This run uses the IHP SG13G2 PDK with a modified .lib file. The gates' delay, capacitance and power values were changed, so the results differ from those of the original IHP SG13G2. The other PDK files (.lef, .gds, wire RC) are unchanged.

--- src/rtl/pc_flow_ctrl.sv ---
// pc_flow_ctrl
// ------------
// Program-counter and flow-control stage of the 5-stage pipeline. It picks
// the next fetch address from one of four sources:
//   - sequential (pc_IF + 1)
//   - PC-relative branch/jump-immediate (pc_ID_EX + 1 + imm_ID_EX)
//   - register jump (reg_target_ID_EX)
//   - rti return (epc)
// It also raises the IF/ID and ID/EX flushes and runs a single-level
// interrupt controller that keeps one saved return address (epc).
//
// Ports
//   clk                in   system clock; all state changes on the rising edge
//   rst                in   asynchronous, active-high reset
//   stall_IM_ID        in   hazard stall; pc_IF holds unless a redirect wins
//   flow_change_ID_EX  in   take branch/jump/rti this cycle
//   jmp_reg_ID_EX      in   EX instruction is a jump-register
//   rti_ID_EX          in   EX instruction is an rti
//   pc_ID_EX           in   address of the instruction in EX
//   imm_ID_EX          in   sign-extended branch/jump offset
//   reg_target_ID_EX   in   forwarded register-jump target
//   ctrl_instr_IF_ID   in   ID holds a branch/jump/rti
//   int_req            in   level-sensitive interrupt request
//   pc_IF              out  current fetch address (registered)
//   pc_plus1_IF        out  pc_IF + 1, wraps at 2^PC_W
//   flush_IF_ID        out  kill the instruction being fetched
//   flush_ID_EX        out  kill the instruction in ID
//   int_ack            out  high in the cycle interrupt entry is taken
//   in_isr             out  high while in service; this is the FSM state bit
//   epc                out  saved return address
//
// Control semantics: there is no valid/ready handshake at this stage.
// stall_IM_ID is a hold request. flow_change_ID_EX is a one-cycle command
// that is always accepted and takes priority over the stall. int_req is a
// level request that is accepted only in a cycle where entry is eligible.
// int_ack reports that acceptance in the same cycle.

module pc_flow_ctrl #(
  parameter int          PC_W      = 16,
  parameter logic [PC_W-1:0] RESET_VEC = 16'h0000,
  parameter logic [PC_W-1:0] INT_VEC   = 16'h0010
) (
  input  logic            clk,
  input  logic            rst,
  input  logic            stall_IM_ID,
  input  logic            flow_change_ID_EX,
  input  logic            jmp_reg_ID_EX,
  input  logic            rti_ID_EX,
  input  logic [PC_W-1:0] pc_ID_EX,
  input  logic [PC_W-1:0] imm_ID_EX,
  input  logic [PC_W-1:0] reg_target_ID_EX,
  input  logic            ctrl_instr_IF_ID,
  input  logic            int_req,
  output logic [PC_W-1:0] pc_IF,
  output logic [PC_W-1:0] pc_plus1_IF,
  output logic            flush_IF_ID,
  output logic            flush_ID_EX,
  output logic            int_ack,
  output logic            in_isr,
  output logic [PC_W-1:0] epc
);

  typedef enum logic {
    RUN = 1'b0,
    ISR = 1'b1
  } state_t;

  state_t          state;
  logic [PC_W-1:0] target;
  logic [PC_W-1:0] branch_target;
  logic            ent;

  // Sums are taken at PC_W bits, so any carry out is dropped and addresses
  // wrap modulo 2^PC_W.
  assign pc_plus1_IF   = pc_IF + {{(PC_W-1){1'b0}}, 1'b1};
  assign branch_target = pc_ID_EX + {{(PC_W-1){1'b0}}, 1'b1} + imm_ID_EX;

  always_comb begin
    target = branch_target;
    if (rti_ID_EX) begin
      target = epc;
    end else if (jmp_reg_ID_EX) begin
      target = reg_target_ID_EX;
    end
  end

  // Entry waits while a control instruction sits in ID or a redirect is
  // resolving in EX. Saving pc_IF in those cycles could capture a
  // wrong-path address. A stall also defers entry, because pc_IF is not
  // advancing and the fetch slot is not free.
  assign ent = int_req & (state == RUN) & ~flow_change_ID_EX &
               ~ctrl_instr_IF_ID & ~stall_IM_ID;

  // The decision outputs are combinational in the deciding cycle and are
  // held low while reset is asserted.
  assign flush_IF_ID = ~rst & (flow_change_ID_EX | ent);
  assign flush_ID_EX = ~rst & flow_change_ID_EX;
  assign int_ack     = ~rst & ent;
  assign in_isr      = (state == ISR);

  always_ff @(posedge clk or posedge rst) begin
    if (rst) begin
      pc_IF <= RESET_VEC;
      epc   <= '0;
      state <= RUN;
    end else if (flow_change_ID_EX) begin
      pc_IF <= target;
      // A taken rti always leaves the ISR. In RUN it still jumps to epc,
      // and the state stays RUN.
      if (rti_ID_EX) begin
        state <= RUN;
      end
    end else if (ent) begin
      epc   <= pc_IF;
      pc_IF <= INT_VEC;
      state <= ISR;
    end else if (!stall_IM_ID) begin
      pc_IF <= pc_plus1_IF;
    end
  end

endmodule

--- config.mk ---
export PLATFORM = ihp-sg13g2
export DESIGN_NAME = pc_flow_ctrl
export DESIGN_NICKNAME = d
export VERILOG_FILES = /design/src/rtl/pc_flow_ctrl.sv
export SDC_FILE = /design/constraint.sdc
export NUM_CORES = 1
export LEC_CHECK = 0
export ABC_AREA = 1
export ABC_CLOCK_PERIOD_IN_PS = 2000
export BUFFER_PORTS_ARGS = -buffer_cell sg13g2_buf_2
export CORE_AREA = 25 25 146 149
export CTS_CLUSTER_DIAMETER = 40
export DETAILED_ROUTE_END_ITERATION = 8
export DIE_AREA = 0 0 171 174
export LIB_FILES = /design/modified/sg13g2_stdcell_typ_1p20V_25C.lib
export PLACE_DENSITY = 0.48
export SETUP_SLACK_MARGIN = 0.05
export SYNTH_ARGS = -nofsm -noshare
export SYNTH_HDL_FRONTEND = slang
export SYNTH_SLANG_ARGS = --single-unit
--- constraint.sdc ---
create_clock -name clk -period 2 [get_ports clk]
set_input_delay 0.2 -clock clk [delete_from_list [all_inputs] [get_ports clk]]
set_output_delay 0.2 -clock clk [all_outputs]
set_load 0.1 [all_outputs]
--- ihp-sg13g2_excerpts/config.mk ---
# From ihp-sg13g2/config.mk (excerpt)
# A value set with ?= is a default, which the design's own settings replace.
export DONT_USE_CELLS += \
sg13g2_lgcp_1 \
sg13g2_sighold \
sg13g2_slgcp_1 \
sg13g2_dfrbp_2
export IO_PLACER_V ?= Metal2
export IO_PLACER_H ?= Metal3
export CORE_MARGIN ?= 17.5
export PLACE_DENSITY ?= 0.65
export MIN_ROUTING_LAYER    ?= Metal2
export MAX_ROUTING_LAYER    ?= Metal5
--- ihp-sg13g2_excerpts/tech.lef ---
# From ihp-sg13g2/lef/sg13g2_tech.lef (excerpt)
LAYER Metal1
  TYPE ROUTING ;
  DIRECTION HORIZONTAL ;
  PITCH 0.42 ;
  WIDTH 0.16 ;
END Metal1
LAYER Metal2
  TYPE ROUTING ;
  DIRECTION VERTICAL ;
  PITCH 0.48 ;
  WIDTH 0.20 ;
END Metal2
LAYER Metal3
  TYPE ROUTING ;
  DIRECTION HORIZONTAL ;
  PITCH 0.42 ;
  WIDTH 0.20 ;
END Metal3
LAYER Metal4
  TYPE ROUTING ;
  DIRECTION VERTICAL ;
  PITCH 0.48 ;
  WIDTH 0.20 ;
END Metal4
LAYER Metal5
  TYPE ROUTING ;
  DIRECTION HORIZONTAL ;
  PITCH 0.42 ;
  WIDTH 0.20 ;
END Metal5
# From ihp-sg13g2/lef/sg13g2_stdcell.lef (excerpt)
SITE CoreSite
  CLASS CORE ;
  SIZE 0.48 BY 3.78 ;
END CoreSite
--- ihp-sg13g2_excerpts/setRC.tcl ---
# From ihp-sg13g2/setRC.tcl (excerpt)
# Resistance in kohm and capacitance in pF, per um of wire. Final timing uses extracted values instead.
set_layer_rc -layer Metal2 -resistance 2.53519E-03 -capacitance 1.69121E-04
set_layer_rc -layer Metal3 -resistance 1.54329E-03 -capacitance 1.82832E-04
set_layer_rc -layer Metal4 -resistance 6.31424E-04 -capacitance 1.66454E-04
set_layer_rc -layer Metal5 -resistance 6.84051E-04 -capacitance 8.57431E-05
set_wire_rc -signal -resistance 2.07259E-03 -capacitance 1.73072E-04
set_wire_rc -clock -resistance 2.48603E-03 -capacitance 1.44812E-04
--- ihp-sg13g2_excerpts/modified/cells.lib ---
/* modified .lib: these are not the original PDK's values */
/* An excerpt, not the whole library; the values are the modified ones that the flow read. Cells:
   for some kinds of gate, the type with the most total area after synthesis. It also covers part of
   the worst setup path after synthesis. Some of that path's arcs have their delay table, with only
   the index points near the path's slews and loads. Further tables are examples, with their first
   few index points only. Everything else is left out. */
/* /design/modified/sg13g2_stdcell_typ_1p20V_25C.lib (modified) */
library (sg13g2_stdcell_typ_1p20V_25C) {
  delay_model : table_lookup;
  capacitive_load_unit (1,pf);
  leakage_power_unit : "1pW";
  time_unit : "1ns";
  voltage_unit : "1V";
  nom_voltage : 1.2;
  power_lut_template (POWER_7x7ds1) {
    variable_1 : input_transition_time;
    variable_2 : total_output_net_capacitance;
  }
  lu_table_template (TIMING_DELAY_7x7ds1) {
    variable_1 : input_net_transition;
    variable_2 : total_output_net_capacitance;
  }
  power_lut_template (passive_POWER_7x1ds1) {
    variable_1 : input_transition_time;
  }
  cell (sg13g2_a21oi_1) {
    area : 9.072;
    cell_leakage_power : 108.753;
    pin (Y) {
      direction : "output";
      function : "!((A1*A2)+B1)";
      timing () {
        related_pin : "A2";
        timing_sense : negative_unate;
        timing_type : combinational;
        cell_rise (TIMING_DELAY_7x7ds1) {
          index_1 ("0.0186, 0.0966, 0.174, 0.3294");
          index_2 ("0.001, 0.0234, 0.039");
          values ( \
            "0.0351651, 0.119329, 0.177151", \
            "0.0531997, 0.140568, 0.19848", \
            "0.064087, 0.158385, 0.216854", \
            "0.0783104, 0.189796, 0.252049" \
          );
        }
      }
      internal_power () {
        related_pin : "B1";
        rise_power (POWER_7x7ds1) {
          index_1 ("0.0186, 0.0966, 0.174");
          index_2 ("0.001, 0.0234");
          values ( \
            "0.00317488, 0.00380834", \
            "0.00309073, 0.00345601", \
            "0.00330875, 0.00334764" \
          );
        }
      }
    }
    pin (A1) {
      direction : "input";
      capacitance : 0.00449074;
    }
    pin (A2) {
      direction : "input";
      capacitance : 0.00454374;
    }
    pin (B1) {
      direction : "input";
      capacitance : 0.00428865;
    }
  }
  cell (sg13g2_and2_1) {
    area : 9.072;
    cell_leakage_power : 133.482;
    pin (X) {
      direction : "output";
      function : "(A*B)";
      timing () {
        related_pin : "A";
        timing_sense : positive_unate;
        timing_type : combinational;
        cell_rise (TIMING_DELAY_7x7ds1) {
          index_1 ("0.0186, 0.0966");
          index_2 ("0.001, 0.0234, 0.039");
          values ( \
            "0.0510491, 0.104013, 0.137664", \
            "0.0758351, 0.129549, 0.163141" \
          );
        }
      }
    }
    pin (A) {
      direction : "input";
      capacitance : 0.00259341;
    }
    pin (B) {
      direction : "input";
      capacitance : 0.00258684;
    }
  }
  cell (sg13g2_buf_1) {
    area : 7.2576;
    cell_leakage_power : 73.9124;
    pin (X) {
      direction : "output";
      function : "A";
      timing () {
        related_pin : "A";
        timing_sense : positive_unate;
        timing_type : combinational;
        cell_rise (TIMING_DELAY_7x7ds1) {
          index_1 ("0.0186, 0.0966");
          index_2 ("0.001, 0.0234");
          values ( \
            "0.0318086, 0.0738016", \
            "0.0531036, 0.0955059" \
          );
        }
      }
    }
    pin (A) {
      direction : "input";
      capacitance : 0.00305558;
    }
  }
  cell (sg13g2_dfrbpq_1) {
    area : 48.9888;
    cell_leakage_power : 372.677;
    pin (Q) {
      direction : "output";
      function : "IQ";
      timing () {
        related_pin : "CLK";
        timing_sense : non_unate;
        timing_type : rising_edge;
        cell_rise (TIMING_DELAY_7x7ds1) {
          index_1 ("0.0186, 0.0966, 0.174");
          index_2 ("0.108, 0.18");
          values ( \
            "0.40153, 0.576806", \
            "0.434955, 0.610342", \
            "0.457385, 0.632703" \
          );
        }
      }
    }
    pin (CLK) {
      direction : "input";
      capacitance : 0.00357289;
      internal_power () {
        rise_power (passive_POWER_7x1ds1) {
          index_1 ("0.0186, 0.0966");
          values ( \
            "0.0149132, 0.0143917" \
          );
        }
      }
    }
    pin (D) {
      direction : "input";
      capacitance : 0.00183131;
    }
    pin (RESET_B) {
      direction : "input";
      capacitance : 0.00656179;
    }
    ff (IQ,IQN) {
      clear : "RESET_B'";
      clocked_on : "CLK";
      next_state : "D";
    }
  }
  cell (sg13g2_inv_1) {
    area : 5.4432;
    cell_leakage_power : 42.8422;
    pin (Y) {
      direction : "output";
      function : "!(A)";
      timing () {
        related_pin : "A";
        timing_sense : negative_unate;
        timing_type : combinational;
        cell_rise (TIMING_DELAY_7x7ds1) {
          index_1 ("0.0186, 0.0966, 0.174");
          index_2 ("0.001, 0.0234, 0.039");
          values ( \
            "0.0168631, 0.0696155, 0.105072", \
            "0.0326634, 0.104451, 0.14132", \
            "0.0405566, 0.132045, 0.173214" \
          );
        }
      }
    }
    pin (A) {
      direction : "input";
      capacitance : 0.0040431;
    }
  }
  cell (sg13g2_mux2_1) {
    area : 18.144;
    cell_leakage_power : 275.9;
    pin (X) {
      direction : "output";
      function : "(!S*A0)+(S*A1)";
      timing () {
        related_pin : "A0";
        timing_sense : positive_unate;
        timing_type : combinational;
        cell_rise (TIMING_DELAY_7x7ds1) {
          index_1 ("0.0186, 0.0966, 0.174");
          index_2 ("0.001, 0.0234, 0.039");
          values ( \
            "0.043547, 0.0824729, 0.10694", \
            "0.0631221, 0.102231, 0.126752", \
            "0.0764428, 0.116044, 0.140644" \
          );
        }
      }
    }
    pin (A0) {
      direction : "input";
      capacitance : 0.00347569;
    }
    pin (A1) {
      direction : "input";
      capacitance : 0.00360576;
    }
    pin (S) {
      direction : "input";
      capacitance : 0.00631289;
    }
  }
  cell (sg13g2_nand2_1) {
    area : 7.2576;
    cell_leakage_power : 83.683;
    pin (Y) {
      direction : "output";
      function : "!(A*B)";
    }
    pin (A) {
      direction : "input";
      capacitance : 0.00430004;
    }
    pin (B) {
      direction : "input";
      capacitance : 0.0044374;
    }
  }
  cell (sg13g2_nand2_2) {
    area : 10.8864;
    pin (Y) {
      direction : "output";
      function : "!(A*B)";
      timing () {
        related_pin : "A";
        timing_sense : negative_unate;
        timing_type : combinational;
        cell_fall (TIMING_DELAY_7x7ds1) {
          index_1 ("0.0186, 0.0966, 0.174, 0.3294, 0.6408");
          index_2 ("0.001, 0.0468, 0.078");
          values ( \
            "0.0258159, 0.119493, 0.181336", \
            "0.0452577, 0.157993, 0.220588", \
            "0.0562272, 0.191434, 0.257869", \
            "0.070992, 0.244048, 0.32171", \
            "0.0923871, 0.32246, 0.421045" \
          );
        }
      }
    }
    pin (A) {
      direction : "input";
      capacitance : 0.00833151;
    }
    pin (B) {
      direction : "input";
      capacitance : 0.00851256;
    }
  }
  cell (sg13g2_nor2_1) {
    area : 7.2576;
    cell_leakage_power : 83.7527;
    pin (Y) {
      direction : "output";
      function : "!(A+B)";
    }
    pin (A) {
      direction : "input";
      capacitance : 0.00398329;
    }
    pin (B) {
      direction : "input";
      capacitance : 0.00382397;
    }
  }
  cell (sg13g2_nor3_2) {
    area : 16.3296;
    pin (Y) {
      direction : "output";
      function : "!(A+B+C)";
      timing () {
        related_pin : "C";
        timing_sense : negative_unate;
        timing_type : combinational;
        cell_rise (TIMING_DELAY_7x7ds1) {
          index_1 ("0.0966, 0.174");
          index_2 ("0.001, 0.0468");
          values ( \
            "0.0688321, 0.280011", \
            "0.0829532, 0.310314" \
          );
        }
      }
    }
    pin (A) {
      direction : "input";
      capacitance : 0.00754519;
    }
    pin (B) {
      direction : "input";
      capacitance : 0.00753486;
    }
    pin (C) {
      direction : "input";
      capacitance : 0.00729912;
    }
  }
  cell (sg13g2_o21ai_1) {
    area : 9.072;
    cell_leakage_power : 110.177;
    pin (Y) {
      direction : "output";
      function : "!((A1+A2)*B1)";
      timing () {
        related_pin : "A1";
        timing_sense : negative_unate;
        timing_type : combinational;
        cell_rise (TIMING_DELAY_7x7ds1) {
          index_1 ("0.0186, 0.0966, 0.174");
          index_2 ("0.001, 0.0234");
          values ( \
            "0.0387681, 0.129704", \
            "0.055302, 0.148499", \
            "0.0660527, 0.164584" \
          );
        }
      }
      internal_power () {
        related_pin : "B1";
        rise_power (POWER_7x7ds1) {
          index_1 ("0.0186, 0.0966");
          index_2 ("0.001, 0.0234, 0.039");
          values ( \
            "0.00172614, 0.00224959, 0.00224182", \
            "0.00156982, 0.00200902, 0.00204874" \
          );
        }
      }
    }
    pin (A1) {
      direction : "input";
      capacitance : 0.00404586;
    }
    pin (A2) {
      direction : "input";
      capacitance : 0.00400872;
    }
    pin (B1) {
      direction : "input";
      capacitance : 0.00385156;
    }
  }
  cell (sg13g2_or2_1) {
    area : 9.072;
    cell_leakage_power : 78.1286;
    pin (X) {
      direction : "output";
      function : "(A+B)";
      timing () {
        related_pin : "A";
        timing_sense : positive_unate;
        timing_type : combinational;
        cell_rise (TIMING_DELAY_7x7ds1) {
          index_1 ("0.0186, 0.0966, 0.174");
          index_2 ("0.001, 0.0234, 0.039");
          values ( \
            "0.0411477, 0.0893089, 0.121015", \
            "0.0682772, 0.11682, 0.148565", \
            "0.0857728, 0.134951, 0.166666" \
          );
        }
      }
    }
    pin (A) {
      direction : "input";
      capacitance : 0.00293781;
    }
    pin (B) {
      direction : "input";
      capacitance : 0.00273357;
    }
  }
  cell (sg13g2_xnor2_1) {
    area : 14.5152;
    cell_leakage_power : 138.285;
    pin (Y) {
      direction : "output";
      function : "!(A^B)";
      timing () {
        related_pin : "B";
        timing_sense : non_unate;
        timing_type : combinational;
        cell_rise (TIMING_DELAY_7x7ds1) {
          index_1 ("0.0186, 0.0966, 0.174");
          index_2 ("0.0648, 0.108");
          values ( \
            "0.289011, 0.460508", \
            "0.314142, 0.485974", \
            "0.33847, 0.510175" \
          );
        }
      }
    }
    pin (A) {
      direction : "input";
      capacitance : 0.00624019;
    }
    pin (B) {
      direction : "input";
      capacitance : 0.00564802;
    }
  }
}
The following results are with the modified .lib, not the original.
# Word-level counts from Yosys, hierarchy flattened
# Index checks and enable logic that the tools add are counted.
[word_totals]
register_bits = 33
in_bits = 56
out_inout_bits = 52
word_cells = 32
[op_classes]
add_sub_neg = 3
n_eq_ne = 2
mux = 8
n_bitwise = 13
n_reduce_logical = 3
[op_table]
columns = ["op", "n"]
rows = [
  ["two-way mux 16 bit", 5],
  ["adder 16 x 1 -> 16 bit (second input constant)", 2],
  ["adder 16 bit", 1],
  ["bitwise AND 1 bit", 7],
  ["NOT 1 bit", 5],
  ["AND reduction 2 bit", 2],
  ["two-way mux 1 bit", 3],
  ["!= test 3 x 1 -> 1 bit (second input constant)", 1],
  ["!= test 2 x 1 -> 1 bit (second input constant)", 1],
  ["nonzero test 2 bit", 1],
  ["bitwise OR 1 bit", 1],
]

# Logic depth before layout (Yosys ltp)
[logic_depth]
ltp_word = 7
ltp_mapped = 18
depth_no_buf = 18

# Worst setup path after synthesis
# No wires, ideal clock.
[synth_path]
path_type = "register -> register"
startpoint = "reg pc_IF[0]"
endpoint = "reg pc_IF[15]"
setup_time_ns = 0.106
arrival_ns = 2.249
required_time_ns = 1.894
path_slack_ns = -0.354
path_stages_with_launch = 17
n_path_buf = 0
period_less_slack_ns = 2.354
cell_sequence = "dfrbpq_1 nand2_2 nor3_2 nand2_2 nor2_2 nand2_2 nor2_2 nand2_2 nor2_2 nand2_2 nor2_2 nand2_2 nor2_2 nand2_2 xnor2_1 a221oi_1 a21oi_1"
[synth_between]
elab_chain_cells = 4
[synth_rtl]
columns = ["element", "line_no", "rtl"]
rows = [
  ["start, declared", "54", "output logic [PC_W-1:0] pc_IF,"],
  ["start signal, assigned", "107", "pc_IF <= target;"],
  ["start signal, assigned", "118", "pc_IF <= pc_plus1_IF;"],
  ["adder 16 x 1 -> 16 bit", "75", "assign pc_plus1_IF = pc_IF + {{(PC_W-1){1'b0}}, 1'b1};"],
  ["via pc_plus1_IF[15]", "55", "output logic [PC_W-1:0] pc_plus1_IF,"],
  ["two-way mux 16 bit", "117", "end else if (!stall_IM_ID) begin"],
  ["two-way mux 16 bit", "113", "end else if (ent) begin"],
  ["two-way mux 16 bit", "106", "end else if (flow_change_ID_EX) begin"],
]
# The timed path passes the listed nets, and every way through them passes these cells. The select of a mux whose other input is x is not followed.
# A chain may end at the register's enable or synchronous reset.

# Final worst setup path
[layout_path]
startpoint = "reg pc_IF[1]"
endpoint = "out pc_plus1_IF[4]"
[layout_between]
elab_chain_cells = 1
[layout_rtl]
columns = ["element", "line_no"]
rows = [
  ["adder 16 x 1 -> 16 bit", "75"],
  ["end, declared", "55"],
]
# Every way passes these cells.

# The excerpt's cells in the synthesized netlist
[synth_cell_usage]
columns = ["lib_cell", "n", "total_area_um2"]
rows = [
  ["dfrbpq_1", 33, 1616.6],
  ["o21ai_1", 43, 390.1],
  ["a21oi_1", 40, 362.9],
  ["xnor2_1", 23, 333.8],
  ["inv_1", 33, 179.6],
  ["nor2_1", 24, 174.2],
  ["nand2_1", 21, 152.4],
  ["buf_1", 12, 87.1],
  ["nand2_2", 7, 76.2],
  ["and2_1", 6, 54.4],
  ["mux2_1", 2, 36.3],
  ["or2_1", 2, 18.1],
  ["nor3_2", 1, 16.3],
  ["other types (9)", 64, 756.0],
  ["all cells", 311, 4254.2],
]

# Cell delays on the worst setup path before layout
# No wires, ideal clock.
[synth_launch]
path_type = "register -> register"
launch_clk_at_ns = 0.0000
[synth_arcs]
columns = ["lib_cell", "pins", "edges", "in_slew_ns", "output_load_pF", "arc_delay_ns"]
rows = [
  ["dfrbpq_1", "CLK->Q", "rise->rise", 0.0000, 0.1236, 0.4317],
  ["nand2_2", "A->Y", "rise->fall", 0.4446, 0.0164, 0.1443],
  ["nor3_2", "C->Y", "fall->rise", 0.1152, 0.0141, 0.1339],
  ["nand2_2", "A->Y", "rise->fall", 0.1338, 0.0128, 0.0823],
  ["nor2_2", "B->Y", "fall->rise", 0.0884, 0.0141, 0.0956],
  ["nand2_2", "A->Y", "rise->fall", 0.0844, 0.0128, 0.0704],
  ["nor2_2", "B->Y", "fall->rise", 0.0884, 0.0141, 0.0956],
  ["nand2_2", "A->Y", "rise->fall", 0.0844, 0.0128, 0.0704],
  ["nor2_2", "B->Y", "fall->rise", 0.0902, 0.0141, 0.0962],
  ["nand2_2", "A->Y", "rise->fall", 0.0846, 0.0128, 0.0705],
  ["nor2_2", "B->Y", "fall->rise", 0.0902, 0.0141, 0.0962],
  ["nand2_2", "A->Y", "rise->fall", 0.0846, 0.0128, 0.0705],
  ["nor2_2", "B->Y", "fall->rise", 0.0884, 0.0141, 0.0956],
  ["nand2_2", "A->Y", "rise->fall", 0.0844, 0.0056, 0.0533],
  ["xnor2_1", "B->Y", "fall->rise", 0.0684, 0.1044, 0.4622],
  ["a221oi_1", "B1->Y", "rise->fall", 0.6078, 0.0045, 0.1222],
  ["a21oi_1", "A2->Y", "fall->rise", 0.1064, 0.0018, 0.0578],
]
[synth_path_end]
arrival_ns = 2.2486
required_time_ns = 1.8942
path_slack_ns = -0.3545

The following results are with the modified .lib, not the original.
==> results.json <==
{
  "initial_core_util": 0.292,
  "wirelength_mm": 13.2,
  "vias": 2606,
  "numCtsBuffers": 9,
  "pin_count": 108,
  "drtIter0Drc": 98,
  "core-area_mm2": 0.0146,
  "cts_root_buffer": "buf_4",
  "htree_levels": 3,
  "ir_drop_mv": 7.66,
  "cts_max_path_buffers": 2,
  "ys_ff_latch": 33,
  "antenna-diode-count": 0,
  "synth_top_cell_by_area": "dfrbpq_1",
  "combPwrFrac": 0.435,
  "setup_viol": 0,
  "r2r_end": "pc_IF[4]",
  "die-area_mm2": 0.0298,
  "max_stage_delay_ns": 0.19,
  "hold_violations": 0,
  "cp.depth": 29,
  "crit_path_end_kind": "output pin",
  "grt_max_degree": 9,
  "design_area_mm2": 0.00587,
  "clk_latency_ns": 0.15,
  "slew_headroom": 0.848,
  "critPathTopFamily": "buffers and inverters",
  "metal4_length_um": 92,
  "hpwl_mm": 10.7,
  "power_switching_w": 0.00152,
  "placed_cell_area_mm2": 0.00532,
  "hold_path_startpoint": "reg_target_ID_EX[14]",
  "drcViolationCount": 0,
  "grt_pass1_vias": 2740,
  "maxCapViolations": 0,
  "route.antenna.remaining_nets": 0,
  "leakage_nw": 582,
  "die_height_um": 174,
  "nWellTaps": 0,
  "timing.rr.start": "pc_IF[1]",
  "crit_type": "flop to output pin",
  "nets": 536,
  "dp.cells": 430,
  "ys.flop_type": "dfrbpq_1",
  "rr_worst_depth": 32,
  "syn_nets": 367,
  "clock_skew_ns": 0.00528,
  "grt-ovfl-total": 0,
  "hold_path_depth": 5,
  "yosysWarnings": 1,
  "fin_crit_sh": 0.956,
  "report.final.slew_viol_count": 0,
  "hold_class": "input port to flop",
  "switching_share": 0.415,
  "areaGrowthSynthToFinish_pct": 37.9,
  "fp.dieW_um": 171,
  "pwr-share-seq": 0.436,
  "critical_path_required_ns": 1.80,
  "holdPathEnd": "pc_IF[14]",
  "num_rows": 32,
  "ys_top_cells_by_count": "43 x o21ai_1, 40 x a21oi_1, 33 x dfrbpq_1, 33 x inv_1, 24 x nor2_1",
  "cellPowerDensity_mw_per_mm2": 625,
  "drv_fanout": 0,
  "yosys.area.top_type_share": 0.380,
  "grt_setup_unrepaired": "true",
  "vias_per_cell": 5.37,
  "fmax_ghz": 0.523,
  "yosys.cell_count.top_type": "o21ai_1",
  "tightest_slew_ns": 0.381,
  "synth.area.top_cells": "dfrbpq_1 38%, o21ai_1 9.2%, a21oi_1 8.5%",
  "wl_per_cell_um": 27.1,
  "cpMaxStageDelayCell": "dfrbpq_2",
  "final_cells": 485,
  "synth_area_mm2": 0.00425,
  "route.metal3.wl_mm": 5.94,
  "drt-metal2-wl_mm": 7.13,
  "syn_inst": 311,
  "antenna_found_initial": 0,
  "synth_area_per_cell_um2": 13.7,
  "status": "finished clean",
  "internal_power_w": 0.00214,
  "ff2ff_setup_slack_ns": 0.18,
  "worst_path_most_repeated_cell": "buf_1",
  "worstSetupStartpointType": "flop",
  "drive_gt1_frac": 0.315,
  "worstPathArrival_ns": 1.71,
  "crit_buf_inv": 26,
  "seq_area_frac_synth": 0.380,
  "synth_cell_types": 22,
  "postCtsHoldBufs": 0,
  "cts_tree": "built",
  "place.gp.congestion": 0.535,
  "finalCriticalPeriod_ns": 1.91,
  "clk_pin_slew_ns": 0.03,
  "design_power_total_w": 0.00366,
  "groute.usage.overall": 0.0590,
  "grt_pass1_wl_mm": 19.3,
  "clock_sinks": 33,
  "port-buffer-count": 107,
  "cp_max_fo": 3,
  "drt-pass1-iter-count": 4,
  "clkPwrFrac": 0.129
}
==> area by class of cell <==
type	instances	area, µm²
Sequential cell	33	1620
Fill cell	998	8710
Timing Repair Buffer	170	1490
Multi-Input combinational cell	231	2360
Inverter	35	201
Clock buffer	16	194
==> sequential cells by signal, summed over array words and instances (netlist names) <==
register	count
epc	16
in_isr	1
pc_IF	16
==> cells by family (layout without fill, tap and decap cells) <==
| logic type | after synthesis | count (layout) | share of synthesized area |
|---|---|---|---|
| flip-flops | 33 | 33 | 0.380 |
| AO/OA/AOI/OAI | 112 | 112 | 0.261 |
| AND/OR/NAND/NOR | 81 | 81 | 0.162 |
| buffers and inverters | 47 | 221 | 0.0661 |
| multiplexers | 2 | 2 | 0.00853 |
| XOR/XNOR | 36 | 36 | 0.123 |
==> power groups by stage <==
| stage | clock (W) | sequential (W) | combinational (W) |
|---|---|---|---|
| global route | 0.000524 | 0.00161 | 0.00168 |
| CTS | 0.000482 | 0.00160 | 0.00157 |
| detailed placement | 0 | 0.00161 | 0.00154 |
| floorplan | 0 | 0.00215 | 0.000621 |
| finish | 0.000472 | 0.00160 | 0.00160 |
| global placement | 0 | 0.00160 | 0.00154 |
==> per-layer routing <==
layer,track usage,part of all wire
Metal5,0,0
Metal4,0,0.0070
Metal3,0.0985,0.45
Metal2,0.141,0.54
==> repair_timing <==
action,4_1_cts,5_1_grt
setup endpoints to repair,1,6
setup buffers,27,12
pin swaps,3,9
gates resized for setup,2,16
==> worst max path at each step <==
stage,start,to,slack [ns]
global route,pc_IF[0],pc_plus1_IF[4],-0.03
global placement,pc_IF[1],pc_plus1_IF[15],0.23
floorplan,pc_IF[1],pc_IF[15],-0.19
CTS,pc_IF[1],pc_plus1_IF[4],0.05
detailed placement,pc_IF[1],pc_plus1_IF[15],0.18
finish,pc_IF[1],pc_plus1_IF[4],0.09
==> layout by cell type (no fill, tap or decap), drive strengths merged <==
| cell | n |
|---|---|
| nor3 | 1 |
| or2 | 2 |
| inv | 35 |
| buf | 186 |
| o21ai | 43 |
| and3 | 1 |
| a21oi | 40 |
| xnor2 | 23 |
| nand2b | 8 |
| dfrbpq | 33 |
| nand3 | 5 |
| a221oi | 9 |
| nand2 | 28 |
| a21o | 5 |
| nor2 | 30 |
| mux2 | 2 |
| xor2 | 13 |
| a22oi | 15 |
| and2 | 6 |
==> worst reg2reg max path: cells and delay by family (launching register included) <==
| family | cells | stage delay [ns] |
|---|---|---|
| AO/OA/AOI/OAI | 1 | 0.03 |
| XOR/XNOR | 1 | 0.11 |
| buffers and inverters | 26 | 1.09 |
| flip-flops | 1 | 0.19 |
| AND/OR/NAND/NOR | 4 | 0.29 |
==> metrics by stage <==
| stage | TNS (ns) | setup slack, ns | hold WS, ns | util |
|---|---|---|---|---|
| detailed placement | 0 | 0.180 | 0.258 | 0.365 |
| finish | 0 | 0.0881 | 0.233 | 0.403 |
| floorplan | -0.512 | -0.186 | 0.333 | - |
| CTS | 0 | 0.0486 | 0.227 | 0.393 |
| global route | -0.0304 | -0.0304 | 0.231 | 0.403 |
| global placement | 0 | 0.229 | 0.255 | 0.365 |
Note: power is estimated with default switching activity, not from simulation.
